The PDK used here is ASAP7 with modified .lib files: the timing, capacitance and power values were changed, while the .lef, .gds and wire RC files are unchanged. All results below are for the modified .lib, and differ from what the original PDK gives.

==> src/rtl/pic_vga_scan_if.sv <==
// Picture-RAM read port, picture-ready level and VGA DAC outputs of the scan-out stage.
interface pic_vga_scan_if;
    logic        pic_ready;
    logic [23:0] rd_data;
    logic [16:0] rd_addr;
    logic        rd_en;
    logic [7:0]  vga_r;
    logic [7:0]  vga_g;
    logic [7:0]  vga_b;
    logic        vga_hs;
    logic        vga_vs;
    logic        vga_de;
    logic        frame_start;

    modport master (
        input  pic_ready, rd_data,
        output rd_addr, rd_en, vga_r, vga_g, vga_b, vga_hs, vga_vs, vga_de, frame_start
    );

    modport slave (
        output pic_ready, rd_data,
        input  rd_addr, rd_en, vga_r, vga_g, vga_b, vga_hs, vga_vs, vga_de, frame_start
    );
endinterface

==> src/rtl/pic_vga_scan.sv <==
// VGA scan-out of the picture RAM: centred image, black border, black until a complete
// picture is latched at frame start. Colour, enable and syncs lag the counters by 2 pixels.
module pic_vga_scan #(
    parameter int CLK_DIV = 2,
    parameter int IMG_W   = 480,
    parameter int IMG_H   = 270,
    parameter int X0      = 80,
    parameter int Y0      = 105,
    parameter int H_VIS   = 640,
    parameter int H_FP    = 16,
    parameter int H_SW    = 96,
    parameter int H_BP    = 48,
    parameter int V_VIS   = 480,
    parameter int V_FP    = 10,
    parameter int V_SW    = 2,
    parameter int V_BP    = 33
) (
    input  logic           clk,
    input  logic           rst_n,
    pic_vga_scan_if.master bus
);

    localparam int DIV_W = (CLK_DIV > 2) ? $clog2(CLK_DIV) : 1;
    localparam logic [DIV_W-1:0] DIV_LAST = DIV_W'(CLK_DIV - 1);
    localparam logic [9:0] H_LAST = 10'(H_VIS + H_FP + H_SW + H_BP - 1);
    localparam logic [9:0] V_LAST = 10'(V_VIS + V_FP + V_SW + V_BP - 1);
    localparam logic [9:0] H_VIS_L = 10'(H_VIS);
    localparam logic [9:0] V_VIS_L = 10'(V_VIS);
    localparam logic [9:0] IMG_X0 = 10'(X0);
    localparam logic [9:0] IMG_X1 = 10'(X0 + IMG_W);
    localparam logic [9:0] IMG_Y0 = 10'(Y0);
    localparam logic [9:0] IMG_Y1 = 10'(Y0 + IMG_H);
    localparam logic [9:0] HS_BEG = 10'(H_VIS + H_FP);
    localparam logic [9:0] HS_END = 10'(H_VIS + H_FP + H_SW);
    localparam logic [9:0] VS_BEG = 10'(V_VIS + V_FP);
    localparam logic [9:0] VS_END = 10'(V_VIS + V_FP + V_SW);

    logic [DIV_W-1:0] div_q, div_d;
    logic [9:0]       h_q, h_d, v_q, v_d;
    logic [16:0]      addr_q, addr_d, rd_addr_q, rd_addr_d;
    logic             show_q, show_d, rd_en_q, rd_en_d;
    logic             img_p1_q, img_p1_d, vis_p1_q, vis_p1_d;
    logic             hs_p1_q, hs_p1_d, vs_p1_q, vs_p1_d;
    logic [23:0]      rgb_q, rgb_d;
    logic             de_q, de_d, hs_q, hs_d, vs_q, vs_d;
    logic             pix_en, frame_start, vis, img, hs_n, vs_n;

    // frame_start covers the whole first clk at (0,0), including the clk right after reset release.
    always_comb begin
        pix_en      = (div_q == DIV_LAST);
        frame_start = rst_n && (div_q == '0) && (h_q == '0) && (v_q == '0);
        vis         = (h_q < H_VIS_L) && (v_q < V_VIS_L);
        img         = vis && (h_q >= IMG_X0) && (h_q < IMG_X1) && (v_q >= IMG_Y0) && (v_q < IMG_Y1);
        hs_n        = !((h_q >= HS_BEG) && (h_q < HS_END));
        vs_n        = !((v_q >= VS_BEG) && (v_q < VS_END));
    end

    always_comb begin
        div_d     = pix_en ? '0 : div_q + DIV_W'(1);
        h_d       = h_q;
        v_d       = v_q;
        show_d    = frame_start ? bus.pic_ready : show_q;
        addr_d    = addr_q;
        rd_addr_d = rd_addr_q;
        rd_en_d   = 1'b0;
        img_p1_d  = img_p1_q;
        vis_p1_d  = vis_p1_q;
        hs_p1_d   = hs_p1_q;
        vs_p1_d   = vs_p1_q;
        rgb_d     = rgb_q;
        de_d      = de_q;
        hs_d      = hs_q;
        vs_d      = vs_q;

        if (pix_en) begin
            if (h_q == H_LAST) begin
                h_d = '0;
                v_d = (v_q == V_LAST) ? '0 : v_q + 10'd1;
            end else begin
                h_d = h_q + 10'd1;
            end
        end

        // Only image pixels advance the address, so rows land contiguously in the RAM.
        if (frame_start) begin
            addr_d = '0;
        end else if (pix_en && img) begin
            addr_d    = addr_q + 17'd1;
            rd_addr_d = addr_q;
            rd_en_d   = 1'b1;
        end

        if (pix_en) begin
            img_p1_d = img;
            vis_p1_d = vis;
            hs_p1_d  = hs_n;
            vs_p1_d  = vs_n;
            rgb_d    = (img_p1_q && show_q) ? bus.rd_data : '0;
            de_d     = vis_p1_q;
            hs_d     = hs_p1_q;
            vs_d     = vs_p1_q;
        end
    end

    always_ff @(posedge clk or negedge rst_n) begin
        if (!rst_n) begin
            div_q     <= '0;
            h_q       <= '0;
            v_q       <= '0;
            addr_q    <= '0;
            show_q    <= 1'b0;
            rd_addr_q <= '0;
            rd_en_q   <= 1'b0;
            img_p1_q  <= 1'b0;
            vis_p1_q  <= 1'b0;
            hs_p1_q   <= 1'b1;
            vs_p1_q   <= 1'b1;
            rgb_q     <= '0;
            de_q      <= 1'b0;
            hs_q      <= 1'b1;
            vs_q      <= 1'b1;
        end else begin
            div_q     <= div_d;
            h_q       <= h_d;
            v_q       <= v_d;
            addr_q    <= addr_d;
            show_q    <= show_d;
            rd_addr_q <= rd_addr_d;
            rd_en_q   <= rd_en_d;
            img_p1_q  <= img_p1_d;
            vis_p1_q  <= vis_p1_d;
            hs_p1_q   <= hs_p1_d;
            vs_p1_q   <= vs_p1_d;
            rgb_q     <= rgb_d;
            de_q      <= de_d;
            hs_q      <= hs_d;
            vs_q      <= vs_d;
        end
    end

    assign bus.rd_addr     = rd_addr_q;
    assign bus.rd_en       = rd_en_q;
    assign bus.vga_r       = rgb_q[23:16];
    assign bus.vga_g       = rgb_q[15:8];
    assign bus.vga_b       = rgb_q[7:0];
    assign bus.vga_de      = de_q;
    assign bus.vga_hs      = hs_q;
    assign bus.vga_vs      = vs_q;
    assign bus.frame_start = frame_start;

endmodule

==> src/flat_wrapper.sv <==
// flat-port wrapper written by rule: the top's interface ports become plain ports
module pic_vga_scan_flat 
#(
    parameter int CLK_DIV = 2,
    parameter int IMG_W   = 480,
    parameter int IMG_H   = 270,
    parameter int X0      = 80,
    parameter int Y0      = 105,
    parameter int H_VIS   = 640,
    parameter int H_FP    = 16,
    parameter int H_SW    = 96,
    parameter int H_BP    = 48,
    parameter int V_VIS   = 480,
    parameter int V_FP    = 10,
    parameter int V_SW    = 2,
    parameter int V_BP    = 33
)
  (clk, rst_n, bus_pic_ready, bus_rd_data, bus_rd_addr, bus_rd_en, bus_vga_r, bus_vga_g, bus_vga_b, bus_vga_hs, bus_vga_vs, bus_vga_de, bus_frame_start);
  pic_vga_scan_if bus_i ();
  input  logic clk;
  input  logic rst_n;
  input wire logic [$bits(bus_i.pic_ready)-1:0] bus_pic_ready;
  input wire logic [$bits(bus_i.rd_data)-1:0] bus_rd_data;
  output wire logic [$bits(bus_i.rd_addr)-1:0] bus_rd_addr;
  output wire logic [$bits(bus_i.rd_en)-1:0] bus_rd_en;
  output wire logic [$bits(bus_i.vga_r)-1:0] bus_vga_r;
  output wire logic [$bits(bus_i.vga_g)-1:0] bus_vga_g;
  output wire logic [$bits(bus_i.vga_b)-1:0] bus_vga_b;
  output wire logic [$bits(bus_i.vga_hs)-1:0] bus_vga_hs;
  output wire logic [$bits(bus_i.vga_vs)-1:0] bus_vga_vs;
  output wire logic [$bits(bus_i.vga_de)-1:0] bus_vga_de;
  output wire logic [$bits(bus_i.frame_start)-1:0] bus_frame_start;
  assign bus_i.pic_ready = bus_pic_ready;
  assign bus_i.rd_data = bus_rd_data;
  assign bus_rd_addr = bus_i.rd_addr;
  assign bus_rd_en = bus_i.rd_en;
  assign bus_vga_r = bus_i.vga_r;
  assign bus_vga_g = bus_i.vga_g;
  assign bus_vga_b = bus_i.vga_b;
  assign bus_vga_hs = bus_i.vga_hs;
  assign bus_vga_vs = bus_i.vga_vs;
  assign bus_vga_de = bus_i.vga_de;
  assign bus_frame_start = bus_i.frame_start;
  pic_vga_scan #(.CLK_DIV(CLK_DIV), .IMG_W(IMG_W), .IMG_H(IMG_H), .X0(X0), .Y0(Y0), .H_VIS(H_VIS), .H_FP(H_FP), .H_SW(H_SW), .H_BP(H_BP), .V_VIS(V_VIS), .V_FP(V_FP), .V_SW(V_SW), .V_BP(V_BP)) u_core (.clk(clk), .rst_n(rst_n), .bus(bus_i));
endmodule
==> config.mk <==
export PLATFORM = asap7
export DESIGN_NAME = pic_vga_scan_flat
export DESIGN_NICKNAME = d
export VERILOG_FILES = /design/src/rtl/pic_vga_scan_if.sv /design/src/rtl/pic_vga_scan.sv /design/src/flat_wrapper.sv
export SDC_FILE = /design/constraint.sdc
export NUM_CORES = 1
export LEC_CHECK = 0
export BUFFER_PORTS_ARGS = -buffer_cell BUFx2_ASAP7_75t_R
export CAP_MARGIN = 10
export CORE_MARGIN = 1
export CORE_UTILIZATION = 50
export CORNER = TC
export DETAILED_ROUTE_END_ITERATION = 7
export PLACE_DENSITY = 0.83
export SYNTH_ARGS = -nofsm -noshare
export SYNTH_HDL_FRONTEND = slang
export SYNTH_SLANG_ARGS = --single-unit
export TC_NLDM_LIB_FILES = /design/modified/asap7sc7p5t_AO_RVT_TT_nldm_211120.lib /design/modified/asap7sc7p5t_INVBUF_RVT_TT_nldm_220122.lib /design/modified/asap7sc7p5t_OA_RVT_TT_nldm_211120.lib /design/modified/asap7sc7p5t_SIMPLE_RVT_TT_nldm_211120.lib /design/modified/asap7sc7p5t_SEQ_RVT_TT_nldm_220123.lib
==> constraint.sdc <==
# times in ps, capacitances in fF
create_clock -name clk -period 290 [get_ports clk]
set_clock_uncertainty 5 [all_clocks]
set_input_delay 29 -clock clk [delete_from_list [all_inputs] [get_ports clk]]
set_output_delay 29 -clock clk [all_outputs]
set_load 2 [all_outputs]
==> asap7_excerpts/config.mk <==
# From asap7/config.mk (excerpt)
# The design's config.mk overrides what is set with ?=.
export DONT_USE_CELLS          = *x1p*_ASAP7* *xp*_ASAP7*
export DONT_USE_CELLS          += SDF* ICG*
export IO_PLACER_H             ?= M4
export IO_PLACER_V             ?= M5
export PLACE_DENSITY ?= 0.60
export MIN_ROUTING_LAYER       ?= M2
export MIN_CLK_ROUTING_LAYER   ?= M4
export MAX_ROUTING_LAYER       ?= M7
==> asap7_excerpts/tech.lef <==
# From asap7/lef/asap7_tech_1x_201209.lef (excerpt)
LAYER M1
  TYPE ROUTING ;
  DIRECTION VERTICAL ;
  PITCH 0.036 ;
  WIDTH 0.018 ;
END M1
LAYER M2
  TYPE ROUTING ;
  DIRECTION HORIZONTAL ;
  WIDTH 0.018 ;
  PITCH 0.045 0.036 ;
END M2
LAYER M3
  TYPE ROUTING ;
  DIRECTION VERTICAL ;
  PITCH 0.036 ;
  WIDTH 0.018 ;
END M3
LAYER M4
  TYPE ROUTING ;
  DIRECTION HORIZONTAL ;
  PITCH 0.048 ;
  WIDTH 0.024 ;
END M4
LAYER M5
  TYPE ROUTING ;
  DIRECTION VERTICAL ;
  PITCH 0.048 ;
  WIDTH 0.024 ;
END M5
LAYER M6
  TYPE ROUTING ;
  DIRECTION HORIZONTAL ;
  PITCH 0.064 ;
  WIDTH 0.032 ;
END M6
LAYER M7
  TYPE ROUTING ;
  DIRECTION VERTICAL ;
  PITCH 0.064 ;
  WIDTH 0.032 ;
  TYPE ROUTING ;
  DIRECTION VERTICAL ;
END M7
# From asap7/lef/asap7sc7p5t_28_R_1x_220121a.lef (excerpt)
SITE asap7sc7p5t
  CLASS CORE ;
  SIZE 0.054 BY 0.270 ;
END asap7sc7p5t
==> asap7_excerpts/setRC.tcl <==
# From asap7/setRC.tcl (excerpt)
# Resistance in kohm and capacitance in fF, per um of wire. Final timing uses extracted values instead.
set_layer_rc -layer M2 -resistance 4.62311E-02 -capacitance 1.84542E-01
set_layer_rc -layer M3 -resistance 3.63251E-02 -capacitance 1.53955E-01
set_layer_rc -layer M4 -resistance 2.03083E-02 -capacitance 1.89434E-01
set_layer_rc -layer M5 -resistance 1.93005E-02 -capacitance 1.71593E-01
set_layer_rc -layer M6 -resistance 1.18619E-02 -capacitance 1.76146E-01
set_layer_rc -layer M7 -resistance 1.25311E-02 -capacitance 1.47030E-01
set_wire_rc -signal -resistance 3.23151E-02 -capacitance 1.73323E-01
set_wire_rc -clock -resistance 5.13971E-02 -capacitance 1.44549E-01
==> asap7_excerpts/modified/cells.lib <==
/* Modified .lib (not the original ASAP7 values) */
/* Excerpt of the modified library that the flow read. Cells: for some kinds of gate, the type with
   the most instances after synthesis. It also covers part of the worst setup path after synthesis.
   Some of that path's arcs have their delay table, with only the index points near the path's slews
   and loads. Where several tables fit an arc's edges, the slowest sets its delay; tables that set
   no delay on this path are left out. The other tables are samples, cut to their first index
   points. All files have the units and conditions of the first. Other cells, attributes and tables
   are omitted. */
/* /design/modified/asap7sc7p5t_AO_RVT_TT_nldm_211120.lib (modified) */
library (asap7sc7p5t_AO_RVT_TT_nldm_211120) {
  delay_model : table_lookup;
  capacitive_load_unit (1,ff);
  leakage_power_unit : "1pW";
  time_unit : "1ps";
  voltage_unit : "1V";
  nom_voltage : 0.7;
  lu_table_template (delay_template_7x7_x1) {
    variable_1 : input_net_transition;
    variable_2 : total_output_net_capacitance;
  }
  power_lut_template (power_template_7x7_x1) {
    variable_1 : input_transition_time;
    variable_2 : total_output_net_capacitance;
  }
  cell (AO21x1_ASAP7_75t_R) {
    area : 0.08748;
    leakage_power () {
      value : 218.399;
    }
    pin (Y) {
      direction : output;
      function : "(A1 * A2) + (B)";
      max_capacitance : 46.08;
      internal_power () {
        related_pin : "B";
        when : "(!A1 * !A2)";
        rise_power (power_template_7x7_x1) {
          index_1 ("5, 10, 20");
          index_2 ("0.72, 1.44");
          values ( \
            "0.149587, 0.155586", \
            "0.14343, 0.149091", \
            "0.137397, 0.142168" \
          );
        }
      }
    }
    pin (A1) {
      direction : input;
      capacitance : 0.66167;
    }
    pin (A2) {
      direction : input;
      capacitance : 0.678324;
    }
    pin (B) {
      direction : input;
      capacitance : 0.679177;
    }
  }
  cell (AOI211x1_ASAP7_75t_R) {
    area : 0.17496;
    pin (Y) {
      direction : output;
      function : "(!A1 * !B * !C) + (!A2 * !B * !C)";
      max_capacitance : 46.08;
      timing () {
        related_pin : "C";
        timing_sense : negative_unate;
        timing_type : combinational;
        when : "(!A1 * A2 * !B)";
        cell_rise (delay_template_7x7_x1) {
          index_1 ("20, 40");
          index_2 ("1.44, 2.88");
          values ( \
            "14.9167, 20.9226", \
            "18.8556, 25.4729" \
          );
        }
      }
    }
    pin (A1) {
      direction : input;
      capacitance : 0.977409;
    }
    pin (A2) {
      direction : input;
      capacitance : 1.07702;
    }
    pin (B) {
      direction : input;
      capacitance : 1.048;
    }
    pin (C) {
      direction : input;
      capacitance : 1.14739;
    }
  }
}
/* /design/modified/asap7sc7p5t_INVBUF_RVT_TT_nldm_220122.lib (modified) */
library (asap7sc7p5t_INVBUF_RVT_TT_nldm_211120) {
  lu_table_template (delay_template_7x7_x1) {
    variable_1 : input_net_transition;
    variable_2 : total_output_net_capacitance;
  }
  power_lut_template (power_template_7x7_x1) {
    variable_1 : input_transition_time;
    variable_2 : total_output_net_capacitance;
  }
  cell (BUFx2_ASAP7_75t_R) {
    area : 0.0729;
    pin (Y) {
      direction : output;
      function : "A";
      max_capacitance : 92.16;
      timing () {
        related_pin : "A";
        timing_sense : positive_unate;
        timing_type : combinational;
        cell_fall (delay_template_7x7_x1) {
          index_1 ("10, 20, 40");
          index_2 ("2.88, 5.76, 11.52");
          values ( \
            "17.883, 21.9358, 29.3884", \
            "20.6507, 24.6519, 32.1831", \
            "25.7346, 29.8034, 37.286" \
          );
        }
      }
    }
    pin (A) {
      direction : input;
      capacitance : 0.512908;
    }
  }
  cell (BUFx3_ASAP7_75t_R) {
    area : 0.08748;
    leakage_power () {
      value : 333.557;
    }
    pin (Y) {
      direction : output;
      function : "A";
      max_capacitance : 92.16;
    }
    pin (A) {
      direction : input;
      capacitance : 0.604406;
    }
  }
  cell (INVx1_ASAP7_75t_R) {
    area : 0.04374;
    leakage_power () {
      value : 73.6687;
    }
    pin (Y) {
      direction : output;
      function : "!A";
      max_capacitance : 46.08;
      timing () {
        related_pin : "A";
        timing_sense : negative_unate;
        timing_type : combinational;
        cell_rise (delay_template_7x7_x1) {
          index_1 ("5, 10");
          index_2 ("0.72, 1.44");
          values ( \
            "4.07522, 5.80634", \
            "5.13262, 6.85338" \
          );
        }
      }
      internal_power () {
        related_pin : "A";
        rise_power (power_template_7x7_x1) {
          index_1 ("5, 10");
          index_2 ("0.72, 1.44");
          values ( \
            "0.0948293, 0.0973105", \
            "0.0906649, 0.0930056" \
          );
        }
      }
    }
    pin (A) {
      direction : input;
      capacitance : 0.650924;
    }
  }
}
/* /design/modified/asap7sc7p5t_OA_RVT_TT_nldm_211120.lib (modified) */
library (asap7sc7p5t_OA_RVT_TT_nldm_211120) {
  lu_table_template (delay_template_7x7_x1) {
    variable_1 : input_net_transition;
    variable_2 : total_output_net_capacitance;
  }
  cell (OA21x2_ASAP7_75t_R) {
    area : 0.10206;
    leakage_power () {
      value : 241.838;
    }
    pin (Y) {
      direction : output;
      function : "(A1 * B) + (A2 * B)";
      max_capacitance : 92.16;
      timing () {
        related_pin : "A2";
        timing_sense : positive_unate;
        timing_type : combinational;
        cell_rise (delay_template_7x7_x1) {
          index_1 ("5, 10, 20, 40");
          index_2 ("1.44, 2.88, 5.76");
          values ( \
            "10.4492, 12.3223, 15.5673", \
            "11.199, 13.0727, 16.3163", \
            "12.7916, 14.6823, 17.9228", \
            "15.5335, 17.4502, 20.7147" \
          );
        }
      }
    }
    pin (A1) {
      direction : input;
      capacitance : 0.682261;
    }
    pin (A2) {
      direction : input;
      capacitance : 0.719416;
    }
    pin (B) {
      direction : input;
      capacitance : 0.704364;
    }
  }
}
/* /design/modified/asap7sc7p5t_SIMPLE_RVT_TT_nldm_211120.lib (modified) */
library (asap7sc7p5t_SIMPLE_RVT_TT_nldm_211120) {
  lu_table_template (delay_template_7x7_x1) {
    variable_1 : input_net_transition;
    variable_2 : total_output_net_capacitance;
  }
  cell (AND3x1_ASAP7_75t_R) {
    area : 0.08748;
    leakage_power () {
      value : 149.125;
    }
    pin (Y) {
      direction : output;
      function : "(A * B * C)";
      max_capacitance : 46.08;
    }
    pin (A) {
      direction : input;
      capacitance : 0.778477;
    }
    pin (B) {
      direction : input;
      capacitance : 0.72998;
    }
    pin (C) {
      direction : input;
      capacitance : 0.729023;
    }
  }
  cell (AND5x1_ASAP7_75t_R) {
    area : 0.11664;
    pin (Y) {
      direction : output;
      function : "(A * B * C * D * E)";
      max_capacitance : 368.64;
      timing () {
        related_pin : "D";
        timing_sense : positive_unate;
        timing_type : combinational;
        cell_rise (delay_template_7x7_x1) {
          index_1 ("10, 20");
          index_2 ("5.76, 11.52");
          values ( \
            "37.3568, 51.7104", \
            "38.456, 52.8162" \
          );
        }
      }
    }
    pin (A) {
      direction : input;
      capacitance : 0.680399;
    }
    pin (B) {
      direction : input;
      capacitance : 0.617314;
    }
    pin (C) {
      direction : input;
      capacitance : 0.616089;
    }
    pin (D) {
      direction : input;
      capacitance : 0.617988;
    }
    pin (E) {
      direction : input;
      capacitance : 0.666632;
    }
  }
  cell (NAND2x1_ASAP7_75t_R) {
    area : 0.08748;
    leakage_power () {
      value : 147.802;
    }
    pin (Y) {
      direction : output;
      function : "(!A) + (!B)";
      max_capacitance : 46.08;
      timing () {
        related_pin : "A";
        timing_sense : negative_unate;
        timing_type : combinational;
        cell_rise (delay_template_7x7_x1) {
          index_1 ("5, 10, 20");
          index_2 ("0.72, 1.44");
          values ( \
            "9.85825, 12.6742", \
            "11.4879, 14.3963", \
            "14.9632, 17.8168" \
          );
        }
      }
    }
    pin (A) {
      direction : input;
      capacitance : 0.930772;
    }
    pin (B) {
      direction : input;
      capacitance : 0.930911;
    }
  }
  cell (NOR2x1_ASAP7_75t_R) {
    area : 0.08748;
    leakage_power () {
      value : 121.453;
    }
    pin (Y) {
      direction : output;
      function : "(!A * !B)";
      max_capacitance : 46.08;
      timing () {
        related_pin : "A";
        timing_sense : negative_unate;
        timing_type : combinational;
        cell_rise (delay_template_7x7_x1) {
          index_1 ("5, 10, 20");
          index_2 ("0.72, 1.44, 2.88");
          values ( \
            "8.07165, 10.5117, 15.3186", \
            "9.37932, 11.8386, 16.6705", \
            "11.4555, 14.1921, 19.0499" \
          );
        }
      }
    }
    pin (A) {
      direction : input;
      capacitance : 1.00136;
    }
    pin (B) {
      direction : input;
      capacitance : 1.01718;
    }
  }
  cell (OR4x1_ASAP7_75t_R) {
    area : 0.10206;
    leakage_power () {
      value : 151.006;
    }
    pin (Y) {
      direction : output;
      function : "(A) + (B) + (C) + (D)";
      max_capacitance : 46.08;
      timing () {
        related_pin : "A";
        timing_sense : positive_unate;
        timing_type : combinational;
        cell_rise (delay_template_7x7_x1) {
          index_1 ("5, 10");
          index_2 ("0.72, 1.44");
          values ( \
            "7.28811, 8.94359", \
            "8.20336, 9.851" \
          );
        }
      }
    }
    pin (A) {
      direction : input;
      capacitance : 0.572328;
    }
    pin (B) {
      direction : input;
      capacitance : 0.529781;
    }
    pin (C) {
      direction : input;
      capacitance : 0.525866;
    }
    pin (D) {
      direction : input;
      capacitance : 0.544543;
    }
  }
  cell (TIEHIx1_ASAP7_75t_R) {
    area : 0.04374;
    leakage_power () {
      value : 1.11358;
    }
    pin (H) {
      direction : output;
      function : "1";
    }
  }
  cell (XOR2x2_ASAP7_75t_R) {
    area : 0.16038;
    leakage_power () {
      value : 303.905;
    }
    pin (Y) {
      direction : output;
      function : "(A * !B) + (!A * B)";
      max_capacitance : 92.16;
      timing () {
        related_pin : "A";
        timing_sense : positive_unate;
        timing_type : combinational;
        when : "!B";
        cell_rise (delay_template_7x7_x1) {
          index_1 ("5, 10, 20");
          index_2 ("1.44, 2.88");
          values ( \
            "18.5898, 21.7426", \
            "19.5633, 22.7139", \
            "21.3684, 24.5043" \
          );
        }
      }
    }
    pin (A) {
      direction : input;
      capacitance : 0.893212;
    }
    pin (B) {
      direction : input;
      capacitance : 0.94287;
    }
  }
}
/* /design/modified/asap7sc7p5t_SEQ_RVT_TT_nldm_220123.lib (modified) */
library (asap7sc7p5t_SEQ_RVT_TT_nldm_220123) {
  lu_table_template (delay_template_7x7) {
    variable_1 : input_net_transition;
    variable_2 : total_output_net_capacitance;
  }
  power_lut_template (passive_power_template_7x1) {
    variable_1 : input_transition_time;
  }
  cell (DFFASRHQNx1_ASAP7_75t_R) {
    area : 0.37908;
    leakage_power () {
      value : 481.887;
    }
    pin (QN) {
      direction : output;
      function : "IQN";
      max_capacitance : 46.08;
      timing () {
        related_pin : "CLK";
        timing_sense : non_unate;
        timing_type : rising_edge;
        cell_fall (delay_template_7x7) {
          index_1 ("5, 10");
          index_2 ("0.72, 1.44, 2.88");
          values ( \
            "38.1909, 42.4371, 49.0678", \
            "39.4403, 43.6963, 50.3301" \
          );
        }
      }
    }
    pin (CLK) {
      direction : input;
      capacitance : 0.541592;
      internal_power () {
        when : "(!D * !RESETN * !SETN * !QN)";
        rise_power (passive_power_template_7x1) {
          index_1 ("5, 10, 20");
          values ( \
            "0.304396, 0.301083, 0.29552" \
          );
        }
      }
    }
    pin (D) {
      direction : input;
      capacitance : 0.657164;
    }
    pin (RESETN) {
      direction : input;
      capacitance : 0.865554;
    }
    pin (SETN) {
      direction : input;
      capacitance : 1.26296;
    }
    ff (IQN,IQNN) {
      clear : "!SETN";
      clocked_on : "CLK";
      next_state : "!D";
      preset : "!RESETN";
    }
  }
}
The following results are with the modified .lib, not the original.
# ---- Word-level counts from Yosys, hierarchy flattened
# Index checks and enable logic that the tools add are counted.
# Widths: inputs -> output; s select.
dict set report op_classes {
  add_sub_neg 4
  n_lt_le_gt_ge 10
  eq_ne 2
  mux 8
  n_bitwise 2
  reduce_logical 19
}
# op count
set ops {}
lappend ops {{$mux 17} 2}
lappend ops {{$lt 10x10->1 const B} 3}
lappend ops {{$lt 10x9->1 const B} 3}
lappend ops {{$mux 24} 1}
lappend ops {{$add 10x1->10 const B} 2}
lappend ops {{$eq 10x10->1 const B} 2}
lappend ops {{$ge 10x7->1 const B} 2}
lappend ops {{$logic_not 10->1} 2}
lappend ops {{$mux 10} 2}
lappend ops {{$add 17x1->17 const B} 1}
lappend ops {{$logic_and 1x1->1} 12}
lappend ops {{$ge 10x10->1 const B} 1}
lappend ops {{$ge 10x9->1 const B} 1}
lappend ops {{$reduce_and 2->1} 2}
lappend ops {{$mux 1} 3}
lappend ops {{$logic_not 1->1} 2}
lappend ops {{$not 1->1} 2}
lappend ops {{$reduce_bool 2->1} 1}
lappend ops {{$add 1x1->1 const B} 1}
dict set report word_totals {
  register_bits 88
  output_inout_bits 46
  word_cells 60
}

# ---- Depth between registers and ports, before layout
dict set report logic_depth {
  ltp_word 9
  depth_mapped 8
  depth_no_buf 6
}

# ---- Worst setup path before layout
# OpenSTA, ideal clock, no wires.
dict set report synth_path {
  path_kind {flip-flop to flip-flop}
  from {register u_core.div_q}
  to {register u_core.addr_q[6]}
  setup_time_ps 13.2
  arrival_time_ps 177.0
  path_slack_ps 94.8
  path_stages_with_launch 7
  synth_period_minus_slack_ps 195.2
  cell_sequence {DFFASRHQNx1 BUFx2 AOI211x1 AND4x2 BUFx6f AND5x1 OA21x2}
}
dict set report synth_between {
  elab_chain_len 5
  word_cells_on_any_way 7
}
# item line_no
set synth_rtl {}
lappend synth_rtl {{start, declared} pic_vga_scan.sv:38} ;# logic [DIV_W-1:0] div_q, div_d;
lappend synth_rtl {{start signal, assigned} pic_vga_scan.sv:123} ;# div_q <= div_d;
lappend synth_rtl {{$not 1->1} pic_vga_scan.sv:51} ;# frame_start = rst_n && (div_q == '0) && (h_q == '0) && (v_q == '0);
lappend synth_rtl {{$logic_and 1x1->1 (3 in a row)} pic_vga_scan.sv:51}
lappend synth_rtl {{$mux 17 or $reduce_bool 2->1 (tied branches)} -}
lappend synth_rtl {{end signal, assigned} pic_vga_scan.sv:126} ;# addr_q <= addr_d;
lappend synth_rtl {{end, declared} pic_vga_scan.sv:40} ;# logic [16:0] addr_q, addr_d, rd_addr_q, rd_addr_d;
# Several ways; a longest one is shown, not always the timed one.
# A chain may end at the register's enable or synchronous reset.

# ---- Worst setup path after layout
dict set report layout_path {
  from {register u_core.div_q}
  to {output port bus_frame_start}
}
dict set report layout_between {
  elab_chain_len 4
}
# item line_no
set layout_rtl {}
lappend layout_rtl {{$not 1->1} pic_vga_scan.sv:51}
lappend layout_rtl {{$logic_and 1x1->1 (3 in a row)} pic_vga_scan.sv:51}
lappend layout_rtl {{end, declared} flat_wrapper.sv:32} ;# output wire logic [$bits(bus_i.frame_start)-1:0] bus_frame_start;
# No other way between the ends.

# ---- Use of the excerpt's cells after synthesis
# cell_type count total_area_um2
set synth_cells_by_type {}
lappend synth_cells_by_type {DFFASRHQNx1 88 33.359}
lappend synth_cells_by_type {INVx1 73 3.193}
lappend synth_cells_by_type {AO21x1 28 2.449}
lappend synth_cells_by_type {AND3x1 27 2.362}
lappend synth_cells_by_type {OA21x2 21 2.143}
lappend synth_cells_by_type {BUFx3 15 1.312}
lappend synth_cells_by_type {NAND2x1 14 1.225}
lappend synth_cells_by_type {OR4x1 13 1.327}
lappend synth_cells_by_type {BUFx2 13 0.948}
lappend synth_cells_by_type {XOR2x2 8 1.283}
lappend synth_cells_by_type {NOR2x1 6 0.525}
lappend synth_cells_by_type {AOI211x1 3 0.525}
lappend synth_cells_by_type {AND5x1 3 0.350}
lappend synth_cells_by_type {TIEHIx1 1 0.044}
lappend synth_cells_by_type {{other types (22)} 116 13.720}
lappend synth_cells_by_type {{all cells} 429 64.764}

# ---- Cell delays on the worst setup path before layout
# OpenSTA, ideal clock, no wires.
dict set report synth_path_start {
  path_kind {flip-flop to flip-flop}
  launch_clk_at_ps 0.0
}
# cell_type pins edges input_transition_ps fanout load_cap_fF cell_delay_ps t_out_ps
set synth_arcs {}
lappend synth_arcs {DFFASRHQNx1 {CLK -> QN} {rise -> fall} 0.0 4 2.38 45.5 45.5}
lappend synth_arcs {BUFx2 {A -> Y} {fall -> fall} 25.2 10 6.85 27.4 73.0}
lappend synth_arcs {AOI211x1 {C -> Y} {fall -> rise} 21.1 2 1.88 17.0 89.9}
lappend synth_arcs {AND4x2 {D -> Y} {rise -> rise} 25.0 7 6.33 32.2 122.1}
lappend synth_arcs {BUFx6f {A -> Y} {rise -> rise} 23.3 10 8.90 19.5 141.6}
lappend synth_arcs {AND5x1 {D -> Y} {rise -> rise} 13.5 1 0.72 25.2 166.8}
lappend synth_arcs {OA21x2 {A2 -> Y} {rise -> rise} 10.2 1 0.66 10.2 177.0}
dict set report synth_path_end {
  arrival_time_ps 177.0
  required_time_ps 271.8
  path_slack_ps 94.8
}

The following results are with the modified .lib, not the original.
==> flow_metrics.tcl <==
set metrics [dict create \
    status "complete, but fails checks" \
    violations "hold timing" \
    power.density_nw_per_um2 7170 \
    ys_ff_latch 88 \
    gp_congestion 0.543 \
    arrival_ps 246 \
    p_leak_uw 0.0954 \
    dp_cells 648 \
    fin_area_um2 79.6 \
    fp-row-count 41 \
    via_count 4700 \
    finalCriticalPeriod_ps 280 \
    syn_area_per_cell_um2 0.151 \
    hp-class "primary input to asynchronous set/reset pin" \
    drtAntennaViolNets 0 \
    required_ps 256 \
    clk_pin_slew_ps 22 \
    grt_pass1_vias 4418 \
    critPathKind "flop to output pin" \
    synth_cell_types 36 \
    die_w_um 13.4 \
    cts_sinks 88 \
    grt_usage 0.0872 \
    clockBufferDepth 2 \
    setup_violations 0 \
    grt_max_degree 89 \
    clock_latency_ps 49 \
    layout_commonest_cell "BUFx2" \
    m4WireLength_um 116 \
    vdd.ir_drop.worst_mv 3.32 \
    areaGrowthSynthToFinish_pct 22.9 \
    yosysSeqAreaShare 0.515 \
    highest_layer "M5" \
    first_pass_iters 4 \
    ys_warn_count 1 \
    finalNonFillerCells 707 \
    layout_worst_path_cycle_share 0.964 \
    async_flop_share 1.00 \
    drv_cap 0 \
    synthFlopType "DFFASRHQNx1" \
    critical_path_peak_fanout 15 \
    start_kind "flop" \
    core_um2 126 \
    cts.repair.resized 0 \
    synthCells 429 \
    rsz0062_at_grt "false" \
    cp-end-kind "output pin" \
    final_cell_mix "115 x BUFx2, 88 x DFFASRHQNx1, 88 x TIEHIx1" \
    drt-m2-wl_um 412 \
    whs_ps -8.99 \
    drc_errors 0 \
    wl_mm 1.24 \
    cts_max_level 3 \
    wire_per_inst_um 1.76 \
    initial_utilization 0.516 \
    grt.overflow.total 0 \
    fin_util 0.634 \
    cts_tree "built" \
    first_iter_violations 132 \
    tightest_slew_ps 180 \
    fmax_mhz 3580 \
    io_pins 73 \
    die_y_um 13.4 \
    cts_buffers 9 \
    diodes 0 \
    post_dp_cell_area_um2 74.4 \
    dp_hpwl_um 847 \
    io_buffers 72 \
    power_uw 571 \
    design.die.area_um2 179 \
    wl_m3_um 647 \
    synth_area_um2 64.8 \
    slew_viol_final 0 \
    final_nets 647 \
    drive_gt1_frac 0.325 \
    slew_headroom 0.436 \
    setup_tns_ps 0 \
    final-hold-violation-count 7 \
    viasPerCell 6.65 \
    root_buffer "BUFx4" \
    grt_pass1_wl_mm 2.06 \
]
[worst max-delay path, stage by stage, from the launching register on]
cell,delay (ps)
DFFASRHQNx1,73
AND4x1,25
NAND2x1,8
OR3x1,38
INVx2,25
BUFx2,22
[through the flow]
stage	setup slack, ps	hold WS, ps
2_1_floorplan	94.8	4.53
3_3_place_gp	62.8	37.4
3_5_place_dp	57.6	37.7
4_1_cts	11.4	0.205
5_1_grt	2.22	-0.166
6_report	10.4	-8.99
[path summary, 6_finish.rpt]
check,start,endpoint,slack (ps),cells after the start
max in group asynchronous,rst_n,u_core.bus.vga_vs,197,2
setup reg to reg,u_core.v_q[6],u_core.addr_q[13],52,6
hold / removal,rst_n,u_core.h_q[0],-9,2
min in group clk,bus_rd_data[19],u_core.rgb_q[19],2,3
hold reg to reg,u_core.bus.rd_addr[5],u_core.bus.rd_addr[5],37,1
setup / recovery,u_core.div_q,bus_frame_start,10,5
[Yosys cell counts, types with 6 or more instances]
cell type | instances | area [um^2]
OAI21x1 | 7 | 0.816
OR3x1 | 10 | 0.875
OR4x1 | 13 | 1.33
BUFx3 | 15 | 1.31
OR5x1 | 7 | 0.816
AOI21x1 | 12 | 1.40
AO21x1 | 28 | 2.45
BUFx2 | 13 | 0.948
AND3x1 | 27 | 2.36
AND4x1 | 12 | 1.22
NOR2x1 | 6 | 0.525
NAND2x1 | 14 | 1.22
AO22x1 | 24 | 3.15
DFFASRHQNx1 | 88 | 33.4
XOR2x2 | 8 | 1.28
INVx1 | 73 | 3.19
OA21x2 | 21 | 2.14
OR2x2 | 9 | 0.787
AND2x2 | 8 | 0.700
[repair_timing]
item	CTS	global route
hold buffers	39	4
endpoints found under the hold margin	25	4
setup buffers	0	0
[sequential cells by signal, summed over array words and instances, names as in the netlist]
register	cells
u_core.div_q	1
u_core.addr_q	17
u_core.v_q	10
u_core.bus.vga_vs	1
u_core.bus.rd_en	1
u_core.rgb_q	24
u_core.vs_p1_q	1
u_core.show_q	1
u_core.bus.vga_de	1
u_core.h_q	10
u_core.img_p1_q	1
u_core.hs_p1_q	1
u_core.vis_p1_q	1
u_core.bus.rd_addr	17
u_core.bus.vga_hs	1
[power by group]
group	internal, uW	total (uW)	switching, uW	leakage, uW
clock network	152	288	136	0.00391
registers	239	241	1.48	0.0220
logic	19.0	41.8	22.7	0.0695
total	410	571	161	0.0954
[final cells by class]
class	count	area [um^2]
fillers	587	45.9
clock inverters	3	0.481
multi-input cells	233	25.3
clock buffers	13	1.63
flip-flops and latches	88	33.4
repair buffers	125	9.32
inverters	75	3.31
well taps	82	2.39
tie cells	88	3.85
[cell families after synthesis]
logic type | after synthesis | share of synthesized area
buf+inv | 107 | 0.0941
compound gates | 106 | 0.189
xor+xnor | 11 | 0.0272
flops | 88 | 0.515
simple gates | 116 | 0.174
other cells | 1 | 0.000675
[routing by layer]
metal / up-vias / track usage
M1: 1746 / -
M3: 341 / 0.181
M2: 2540 / 0.195
M7: - / 0
M5: 0 / 0.0375
M6: 0 / 0
M4: 73 / 0.0158
Note: power is estimated with default switching activity, not from simulation.
